[src/rtl/switch_debounce.sv]
// switch_debounce: debounces eight raw board switches.
// Each bit is double-flop synchronized, then must disagree with its debounced
// value for DEBOUNCE_CYCLES consecutive edges before the debounced value
// follows it. VALID marks the end of the post-reset settling window, and
// CHANGED strobes for one cycle whenever the debounced value moves after that.
module switch_debounce #(
  parameter int DEBOUNCE_CYCLES = 50000
) (
  input  logic       CLK,
  input  logic       RESET,
  input  logic [7:0] SWITCH,
  output logic [7:0] O,
  output logic [3:0] A,
  output logic [3:0] B,
  output logic       VALID,
  output logic       CHANGED
);

  // Terminal count of a per-bit counter: reaching it with the mismatch still
  // present means the input has been stable for DEBOUNCE_CYCLES edges.
  localparam logic [15:0] CNT_MAX     = 16'(DEBOUNCE_CYCLES - 1);
  // Edge index (first edge after release is edge 0) at which VALID rises;
  // one edge after the initial value can have reached O.
  localparam logic [16:0] SETTLE_EDGE = 17'(DEBOUNCE_CYCLES + 2);

  logic [7:0]  sync1_reg;
  logic [7:0]  sync2_reg;
  logic [7:0]  o_reg;
  logic [7:0]  o_next;
  logic [15:0] cnt_reg  [8];
  logic [15:0] cnt_next [8];
  logic [16:0] settle_reg;
  logic        valid_reg;
  logic        changed_reg;

  // Two-flop synchronizer for the asynchronous switch inputs.
  always_ff @(posedge CLK or posedge RESET) begin
    if (RESET) begin
      sync1_reg <= 8'h00;
      sync2_reg <= 8'h00;
    end else begin
      sync1_reg <= SWITCH;
      sync2_reg <= sync1_reg;
    end
  end

  // Per-bit debounce: an independent counter per switch, cleared whenever the
  // synchronized input agrees with the debounced value again.
  generate
    for (genvar gi = 0; gi < 8; gi++) begin : g_bit
      logic mismatch;
      logic done;

      assign mismatch     = (sync2_reg[gi] != o_reg[gi]);
      assign done         = mismatch && (cnt_reg[gi] == CNT_MAX);
      assign o_next[gi]   = done ? sync2_reg[gi] : o_reg[gi];
      assign cnt_next[gi] = (mismatch && !done) ? (cnt_reg[gi] + 16'd1) : 16'd0;

      // Stability counter for this bit.
      always_ff @(posedge CLK or posedge RESET) begin
        if (RESET) begin
          cnt_reg[gi] <= 16'd0;
        end else begin
          cnt_reg[gi] <= cnt_next[gi];
        end
      end
    end
  endgenerate

  // Debounced value and change strobe; the strobe is suppressed while the
  // settling window is still open so the initial load is not reported.
  always_ff @(posedge CLK or posedge RESET) begin
    if (RESET) begin
      o_reg       <= 8'h00;
      changed_reg <= 1'b0;
    end else begin
      o_reg       <= o_next;
      changed_reg <= valid_reg && (o_next != o_reg);
    end
  end

  // Settling window: count edges since reset release, then hold VALID high.
  always_ff @(posedge CLK or posedge RESET) begin
    if (RESET) begin
      settle_reg <= 17'd0;
      valid_reg  <= 1'b0;
    end else if (!valid_reg) begin
      settle_reg <= settle_reg + 17'd1;
      if (settle_reg == SETTLE_EDGE) begin
        valid_reg <= 1'b1;
      end
    end
  end

  assign O       = o_reg;
  assign A       = o_reg[3:0];
  assign B       = o_reg[7:4];
  assign VALID   = valid_reg;
  assign CHANGED = changed_reg;

endmodule

[config.mk]
export PLATFORM = ihp-sg13g2
export DESIGN_NAME = switch_debounce
export DESIGN_NICKNAME = d
export VERILOG_FILES = /design/src/rtl/switch_debounce.sv
export SDC_FILE = /design/constraint.sdc
export NUM_CORES = 1
export LEC_CHECK = 0
export BUFFER_PORTS_ARGS = -buffer_cell sg13g2_buf_2
export CAP_MARGIN = 0
export CORE_ASPECT_RATIO = 1.25
export CORE_UTILIZATION = 40
export CTS_BUF_LIST = sg13g2_buf_2
export DETAILED_ROUTE_END_ITERATION = 10
export PLACE_DENSITY = 0.54
export SYNTH_ARGS = -nofsm -noshare
export SYNTH_HDL_FRONTEND = slang
export SYNTH_SLANG_ARGS = --single-unit
[constraint.sdc]
create_clock -name CLK -period 7.48 [get_ports CLK]
set_input_delay 0.374 -clock CLK [delete_from_list [all_inputs] [get_ports CLK]]
set_output_delay 0.374 -clock CLK [all_outputs]
set_load 0.01 [all_outputs]
==> impl_results.md, run 1 <==
* Metal3 Wirelength at 8200 um
* DIE AREA at 51000 sq um
* Hold-fix buffers at CTS at 8
* Crit-path cells: nand3_1, nor2_1, and4_1, or2_1, buf_1, nor2_1
* Layout area overhead at 4.09%
* Clock transition at path regs at 0.07 ns
* Syn nets at 768
* Period utilization at 19.9%
* Failing checks: fanout limit
* Fillers at 2164
* Sequential fraction of the synthesis area at 57.6%
* CP arrival at 1.81 ns
* Commonest non-fill, non-tap cell in the layout: dfrbpq_1
* Comb pwr share at 2.2%
* Row Count at 56
* Status: finished with violations
* DR vias at 5042
* Pleak at 1360 nW
* Worst path slowest cell: nand3_1
* First drt pass iteration count at 4
* Core ar. at 36000 sq um
* TritonCTS clock tree: done
* Yosys warning count at 1
* Setup CP Type: reg -> reg
* CTS root buf: buf_2
* Initial antenna violation count at 0
* Post-Syn Area at 14600 sq um
* Min setup slack post-route at 5.99 ns
* Antenna-violating nets left at 0
* Die H at 248 um
* Worst-Margin Slew at 0.456 ns
* Crit path max-delay family: simple AND/OR/NAND/NOR gates
* Setup WS pre-CTS at 5.49 ns
* Worst stage delay on the critical path at 0.26 ns
* Sw Share at 14.9%
* Main combinational cell family by area after synthesis: simple AND/OR/NAND/NOR gates
* Clock Skews at 0.0195 ns
* Die Span X at 206 um
* Max-slew violation count at 0
* XOR/XNOR Fraction of Synth Area at 14.4%
* Metal4 wire length at 226 um
* Max-fanout violation count at 1
* CP dominant cell by count: nor2_1
* Antenna diode instance count at 0
* Worst skew pair latency at 0.44 ns
* Max VDD drop at 0.00237 V
* Crit-path max FO at 8
* Int Power at 0.00138 W
* Detailed Place HPWL at 13700 um
* Min cycle time layout at 1.49 ns
* Sw Pwr at 0.000242 W
* GP Congestion at 0.488
* Routed length per instance at 22.6 um
* Iteration-0 DRC count of the detailed router at 167
* Clk network pwr share at 21.3%
* Post-CTS setup buffers at 0
* Inserted Clock Buffers at 49
* Final Hold Viols at 0
* Drt total wl at 19100 um
* Simple-gate share of the synthesized area at 22.0%
* Most frequent cells in the layout: dfrbpq_1, nor2_1, xnor2_1, buf_2, xor2_1
* CP Data Required Time at 7.80 ns
* Share of layout cells above drive strength 1 at 9.59%
* Vias/cell at 5.97
* Max Cap Viol at 0
* Largest register FFs at 128
* GRT Total Usage at 5.29%
* Setup violators final at 0
* Slew margin rel. at 81.8%
* I/O Pins at 28
* Setup_tns at 0 ns
* Power per cell area at 107 nW/um^2
* Post_cts resized at 0
* Finished Cell Area at 15100 sq um
* Sequential power share at 76.5%
* RSZ-0062 raised after global routing: false
* Startpoint Class: flop
* Post-Syn Area per Cell at 19.2 sq um
* Final Hold Slack at 0.195 ns
* Gr ovfl total at 0
* Vias in the first global route at 5339
* Largest net degree at the start of global routing at 17
* Final net count at 846
* Portion of netlist area occupied by mux cells at 0.997%
* Clock buffer depth at 3
* Worst setup EP type: flop
* Fmax at 0.673 GHz
* Port Buf Inserts at 27
* Clk sink count at 171
* First-pass GRT wire length at 32200 um
* Cell Area, Placed at 14500 sq um
* Metal2 wire length at 10600 um
* Drc violations at 0
* Syn Inst Count at 758
* HP Class: reg -> reg
* Initial core utilization at 40.5%
* Distinct cells, synth at 26
* Crit path buf inv count at 1
* Synth Register Bits at 171
* Number of tapcells at 0
* Htree depth at 5
* Fraction of the mapped netlist area in compound gates at 0.249%
==> final cells by class <==
cell class	count	area [sq um]	area share [%]
Sequential cell	171	8380	55.3
Multi-Input combinational cell	515	5470	36.1
Timing Repair Buffer	73	651	4.30
Clock buffer	49	445	2.93
Inverter	26	142	0.934
Clock inverter	11	59.9	0.395
==> synthesized netlist by cell type, drive strengths merged <==
cell type,number,area [sq um]
a21oi,2,18.1
and2,13,118
and3,10,127
and4,13,189
buf,46,561
dfrbpq,171,8380
inv,26,142
mux2,8,145
nand2,46,334
nand2b,7,63.5
nand3,32,290
nand4,35,381
nor2,144,1050
nor2b,6,54.4
nor3,15,143
nor4,26,327
o21ai,2,18.1
or2,8,72.6
or4,4,58.1
xnor2,88,1280
xor2,56,813
==> kinds of logic after synthesis <==
group / count (synthesis)
AOI/OAI and AO/OA: 4
xor gates and xnor gates: 144
buffers and inverters: 72
DFF: 171
muxes: 8
and+or+nand+nor: 359
==> per-layer routing <==
layer | up-vias | track usage (%) | share of wire (%)
Metal5 | - | 0 | 0
Metal3 | 42 | 8.28 | 43
Metal2 | 2218 | 13.3 | 56
Metal1 | 2782 | - | -
Metal4 | 0 | 0.0864 | 1.2
==> power groups by stage <==
stage	Sequential, W	Combinational [W]	Clock [W]
final	0.00124	0.0000360	0.000347
after global routing	0.00124	0.0000409	0.000403
after CTS	0.00124	0.0000373	0.000359
after detailed placement	0.00127	0.0000344	0
after global placement	0.00127	0.0000332	0
after floorplan	0.00127	0.0000295	0
==> final timing paths <==
kind,end,startpoint,depth (start not counted),slack [ns]
hold reg to reg,sync2_reg[2],sync1_reg[2],0,0.19
min in group asynchronous,cnt_reg[41],RESET,2,0.23
setup reg to reg,cnt_reg[120],cnt_reg[112],6,5.99
hold / removal,sync2_reg[2],sync1_reg[2],0,0.19
setup / recovery,cnt_reg[120],cnt_reg[112],6,5.99
max in group asynchronous,cnt_reg[62],RESET,7,6.00
==> worst register-to-register path, stage delays in order, from the launching register on <==
cell      delay [ns]
dfrbpq_1        0.23
nand3_1         0.26
nor2_1          0.20
and4_1          0.23
or2_1           0.18
buf_1           0.20
nor2_1          0.07
==> through the flow <==
step                total power, W  cells  util (%)
floorplan                  0.00130    758         -
global placement           0.00130    777      40.4
detailed placement         0.00130    777      40.4
CTS                        0.00164    845      42.1
global route               0.00168    845      42.1
finish                     0.00163    845      42.1
(Power assumes the default switching activity.)
==> inputs of run 2 (changes only) <==
- PLACE_DENSITY: 0.54 -> 0.57
- clock period: 7.48 -> 1.2 ns (I/O delays scaled with it)
==> impl_results.md, run 2 (synthesis gave the netlist of run 1 again) <==
* Antenna-violating nets left at 0 (unchanged)
* Period utilization at 95.9% (+76 points)
* Clock transition at path regs at 0.07 ns (about the same)
* Core ar. at 36000 sq um (unchanged)
* GRT Total Usage at 5.56% (+0.27 points)
* TritonCTS clock tree: done
* RSZ-0062 raised after global routing: true
* DIE AREA at 51000 sq um (unchanged)
* Setup WS pre-CTS at -0.0420 ns (-5.54 ns)
* Clock buffer depth at 3 (unchanged)
* Cell Area, Placed at 15300 sq um (+5.4%)
* Status: finished with violations
* Iteration-0 DRC count of the detailed router at 203 (+22%)
* Initial core utilization at 40.5% (unchanged)
* Share of layout cells above drive strength 1 at 15.9% (+6.4 points)
* Worst-Margin Slew at 0.263 ns (-0.193 ns)
* Crit-path cells: and4_1, nand4_1, nor4_2, buf_2, buf_1, mux2_1
* Finished Cell Area at 16400 sq um (+8.0%)
* Worst stage delay on the critical path at 0.20 ns (-0.06 ns)
* Startpoint Class: flop
* Gr ovfl total at 0 (unchanged)
* Slew margin rel. at 89.5% (+7.7 points)
* Port Buf Inserts at 27 (unchanged)
* Sw Share at 14.8% (about the same)
* Vias/cell at 5.71 (-4.2%)
* Sw Pwr at 0.00151 W (+530%)
* Drt total wl at 20600 um (+8.3%)
* Failing checks: fanout limit
* I/O Pins at 28 (unchanged)
* Largest net degree at the start of global routing at 17 (unchanged)
* Vias in the first global route at 5760 (+7.9%)
* Setup violators final at 0 (unchanged)
* Hold path cells at 2 (+2)
* Number of tapcells at 0 (unchanged)
* Max Cap Viol at 0 (unchanged)
* Commonest non-fill, non-tap cell in the layout: dfrbpq_1
* DR vias at 5486 (+8.8%)
* Fmax at 0.869 GHz (+29%)
* Sequential power share at 76.0% (-0.5 points)
* CP Data Required Time at 1.52 ns (-6.28 ns)
* HP Class: in -> reg
* Comb pwr share at 3.0% (+0.8 points)
* Final net count at 961 (+14%)
* Final Hold Viols at 0 (unchanged)
* Clk network pwr share at 21.0% (-0.3 points)
* Drc violations at 0 (unchanged)
* CP arrival at 1.47 ns (-0.34 ns)
* Max-fanout violation count at 1 (unchanged)
* Routed length per instance at 21.5 um (-4.7%)
* Clk sink count at 171 (unchanged)
* R2R cell count at 6 (unchanged)
* Int Power at 0.00868 W (+530%)
* Most frequent cells in the layout: dfrbpq_1, nor2_1, buf_1, buf_2, xnor2_1
* Setup CP Type: reg -> reg
* Max VDD drop at 0.00626 V (+160%)
* Dpl cells at 867 (+12%)
* CTS root buf: buf_2
* Detailed Place HPWL at 14900 um (+9.0%)
* Initial antenna violation count at 0 (unchanged)
* Htree depth at 5 (unchanged)
* Power per cell area at 623 nW/um^2 (+480%)
* Max-slew violation count at 0 (unchanged)
* Inserted Clock Buffers at 49 (unchanged)
* Min cycle time layout at 1.15 ns (-0.336 ns)
* First drt pass iteration count at 4 (unchanged)
* Pleak at 1290 nW (-4.5%)
* Final core utilization at 45.5% (+3.4 points)
* Worst skew pair latency at 0.44 ns (about the same)
* Setup_tns at 0 ns (unchanged)
* Die H at 248 um (unchanged)
* Clock Skews at 0.0229 ns (+0.00344 ns)
* GP Congestion at 0.476 (-2.4%)
* Non-Filler Instances at 960 (+14%)
* First-pass GRT wire length at 34000 um (+5.6%)
* Die Span X at 206 um (unchanged)
* Worst path slowest cell: dfrbpq_1
* Worst setup EP type: flop
* Row Count at 56 (unchanged)
* Layout area overhead at 12.4%
* Antenna diode instance count at 0 (unchanged)
* Largest register FFs at 128 (unchanged)
* Crit-path max FO at 2 (-6)
* Min setup slack post-route at 0.0489 ns (-5.94 ns)
[run 2: cell count changes in the layout (fill, tap and decap cells not counted), sizes merged]
cell and delta:
buf +114, dlygate4sd3 +1
[run 2: routing by layer]
layer | up-vias | routed length, um | global-route usage [%] | share of wire, %
Metal3 | 48 | 8540 | 8.53 | 41
Metal2 | 2423 | 11900 | 14.3 | 58
Metal5 | - | 0 | 0 | 0
Metal1 | 3015 | - | - | -
Metal4 | 0 | 201 | 0 | 0.97
[run 2: power by group through the flow]
stage          Sequential [W]  Combinational (W)  Clock (W)
2_1_floorplan         0.00789           0.000184          0
3_3_place_gp          0.00788           0.000273          0
3_5_place_dp          0.00788           0.000283          0
4_1_cts               0.00774           0.000305    0.00222
5_1_grt               0.00772           0.000344    0.00250
6_report              0.00774           0.000309    0.00214
[run 2: cell type report]
class                   count  area [sq um]
fillers                  2102         19600
flip-flops and latches    171          8390
multi-input cells         515          5610
repair buffers            188          1710
clock buffers              49           445
inverters                  26           147
clock inverters            11          59.9
[run 2: repair_timing]
item | in CTS | in global routing
setup buffers | 0 | 24
gates resized for setup | 3 | 43
hold endpoints to repair | 20 | 0
hold buffers | 9 | 0
endpoints found under the setup margin | 12 | 112
pin swaps | 4 | 28
[run 2: path summary, 6_finish.rpt]
kind	from	slack (ns)	to
hold reg to reg	sync1_reg[2]	0.19	sync2_reg[2]
setup / recovery	cnt_reg[51]	0.05	O[4]
max in group asynchronous	RESET	0.46	CHANGED
min in group asynchronous	RESET	0.33	cnt_reg[38]
hold / removal	SWITCH[6]	0.08	sync1_reg[6]
setup reg to reg	cnt_reg[51]	0.05	O[4]
[run 2: stage by stage]
step                hold WS, ns  total power (W)
floorplan                0.0922          0.00807
global placement          0.152          0.00815
detailed placement        0.152          0.00816
CTS                      0.0522           0.0103
global route            0.00303           0.0106
finish                   0.0768           0.0102
[run 2: worst max-delay path, delay by kind of cell, from the launching register on]
family	cells	cell delay, ns
AND/OR/NAND/NOR	3	0.50
buffers and inverters	2	0.19
multiplexers	1	0.15
flip-flops	1	0.20
==> inputs of run 3 (changes only) <==
- CORE_ASPECT_RATIO: 1.25 -> 1.2
- TNS_END_PERCENT: default -> 100
==> impl_results.md, run 3 (synthesis gave the netlist of run 1 again) <==
* Final Hold Viols at 0 (unchanged)
* Pwr Total at 0.0102 W (+0.31%)
* Worst skew pair latency at 0.45 ns (about the same)
* DIE AREA at 51000 sq um (about the same)
* Fmax at 0.875 GHz (+0.69%)
* Setup_tns at 0 ns (unchanged)
* Crit path max-delay family: simple AND/OR/NAND/NOR gates
* Storage element area at 8390 sq um (about the same)
* Startpoint Class: flop
* RSZ-0062 raised after global routing: true
* Setup CP Type: reg -> reg
* Setup violators final at 0 (unchanged)
* Max-slew violation count at 0 (unchanged)
* Crit path buf inv count at 2 (unchanged)
* Max Cap Viol at 0 (unchanged)
* Gr ovfl total at 0 (unchanged)
* Inserted Clock Buffers at 49 (unchanged)
* Worst path slowest cell: dfrbpq_1
* Commonest non-fill, non-tap cell in the layout: dfrbpq_1
* Slew margin rel. at 89.3% (-0.26 points)
* Power per cell area at 623 nW/um^2 (about the same)
* Period utilization at 95.3% (-0.65 points)
* Dpl cells at 863 (-0.46%)
* Metal2 wire length at 12300 um (+3.7%)
* Hold path cells at 2 (unchanged)
* HP Class: in -> reg
* I/O Pins at 28 (unchanged)
* Port Buf Inserts at 27 (unchanged)
* Worst stage delay on the critical path at 0.23 ns (+0.03 ns)
* R2R cell count at 7 (+1)
* Most frequent cells in the layout: dfrbpq_1, nor2_1, buf_1, buf_2, xnor2_1
* Layout area overhead at 12.8%
* Clock transition at path regs at 0.08 ns (about the same)
* Non-Filler Instances at 971 (+1.1%)
* Reg-to-Reg End: cnt_reg[108]
* Failing checks: fanout limit
* Core ar. at 35500 sq um (-1.4%)
* Reg2reg setup slack at 0.06 ns (about the same)
* Die Span X at 209 um (+1.7%)
* Drc violations at 0 (unchanged)
* Routed length per instance at 21.8 um (+1.4%)
* CP Data Required Time at 1.53 ns (about the same)
* Fillers at 2107 (+0.24%)
* Final Hold Slack at 0.0878 ns (+0.0111 ns)
* Min setup slack post-route at 0.0568 ns (+0.00784 ns)
* Min cycle time layout at 1.14 ns (-0.00784 ns)
* Vias in the first global route at 5889 (+2.2%)
* Share of layout cells above drive strength 1 at 14.6% (-1.3 points)
* First-pass GRT wire length at 35200 um (+3.3%)
* DR vias at 5574 (+1.6%)
* Status: finished with violations
* Clock buffer depth at 3 (unchanged)
* Largest register FFs at 128 (unchanged)
* Max Used Layer: Metal5
* CP arrival at 1.47 ns (about the same)
* Number of tapcells at 0 (unchanged)
* Pleak at 1250 nW (-3.3%)
* Clock Skews at 0.0227 ns (-0.000211 ns)
* Largest net degree at the start of global routing at 17 (unchanged)
* Worst setup EP type: flop
* Metal4 wire length at 232 um (+15%)
* Crit-path max FO at 7 (+5)
* Crit-path cells: and3_1, nand4_1, buf_4, buf_1, nor2_1, xnor2_1, nor2_1
* Setup WS pre-CTS at -0.0396 ns (+0.00242 ns)
* First drt pass iteration count at 4 (unchanged)
* Metal3 Wirelength at 8590 um (+0.67%)
* Max VDD drop at 0.00816 V (+30%)
* Clk sink count at 171 (unchanged)
* Reg-to-reg startpoint: cnt_reg[99]
* GRT Total Usage at 5.68% (+0.12 points)
* CTS root buf: buf_2
* Iteration-0 DRC count of the detailed router at 297 (+46%)
* Final net count at 972 (+1.1%)
* Die H at 244 um (-1.7%)
* Antenna diode instance count at 0 (unchanged)
* Row Count at 54 (-3.6%)
* Initial antenna violation count at 0 (unchanged)
* Detailed Place HPWL at 15200 um (+2.0%)
* GP Congestion at 0.490 (+3.0%)
* Hold_sp: SWITCH[6]
* Max-fanout violation count at 1 (unchanged)
* Drt total wl at 21200 um (+2.6%)
* TritonCTS clock tree: done
* Worst-Margin Slew at 0.269 ns (+0.00662 ns)
* Area of the multi-input gates at 5590 sq um (-0.32%)
* Initial core utilization at 41.0% (+0.57 points)
* Hold Crit Endpoint: sync1_reg[6]
* Vias/cell at 5.74 (+0.45%)
* CP dominant cell by count: nor2_1
* Htree depth at 5 (unchanged)
* Antenna-violating nets left at 0 (unchanged)
==> run 3: cell types whose count changed in the layout (fill, tap and decap cells not counted), sizes merged <==
cell / before / now
buf: 228 / 234
dlygate4sd3: 9 / 14
==> run 3: cell type report <==
cell class | instances | area share (%)
Clock inverter | 11 | 0.365
Timing Repair Buffer | 199 | 10.9
Inverter | 26 | 0.895
Clock buffer | 49 | 2.71
Sequential cell | 171 | 51.1
Multi-Input combinational cell | 515 | 34.1
==> run 3: metal layers <==
metal / vias to the layer above / track usage [%]
Metal1: 3035 / -
Metal2: 2479 / 15.3
Metal3: 58 / 8.33
Metal4: 2 / 0
Metal5: - / 0
==> run 3: power breakdown <==
| group | internal, W | switching (W) |
|---|---|---|
| logic | 0.000136 | 0.000175 |
| registers | 0.00771 | 0.0000321 |
| clock network | 0.000835 | 0.00134 |
==> run 3: worst max path at each step <==
stage | from | endpoint | slack [ns] | depth (start not counted)
detailed placement | cnt_reg[80] | cnt_reg[87] | -0.04 | 6
floorplan | cnt_reg[33] | cnt_reg[45] | 0.07 | 8
global route | cnt_reg[34] | cnt_reg[46] | -0.05 | 6
CTS | cnt_reg[35] | cnt_reg[32] | 0.004 | 6
finish | cnt_reg[99] | cnt_reg[108] | 0.06 | 7
global placement | O[6] | CHANGED | -0.06 | 6
==> run 3: stage by stage <==
stage / utilization [%] / instance area [sq um]
3_5_place_dp: 43.0 / 15200
2_1_floorplan: - / 14600
4_1_cts: 45.1 / 16000
6_report: 46.3 / 16400
5_1_grt: 46.3 / 16400
3_3_place_gp: 43.0 / 15200
==> run 3: timing repair <==
item                                    in CTS  in global routing
pin swaps                                    2                 26
endpoints found under the hold margin       16                  5
endpoints found under the setup margin      17                 88
setup buffers                                8                 27
gates resized for setup                      7                 33
cloned                                       0                  0
hold buffers                                 9                  5
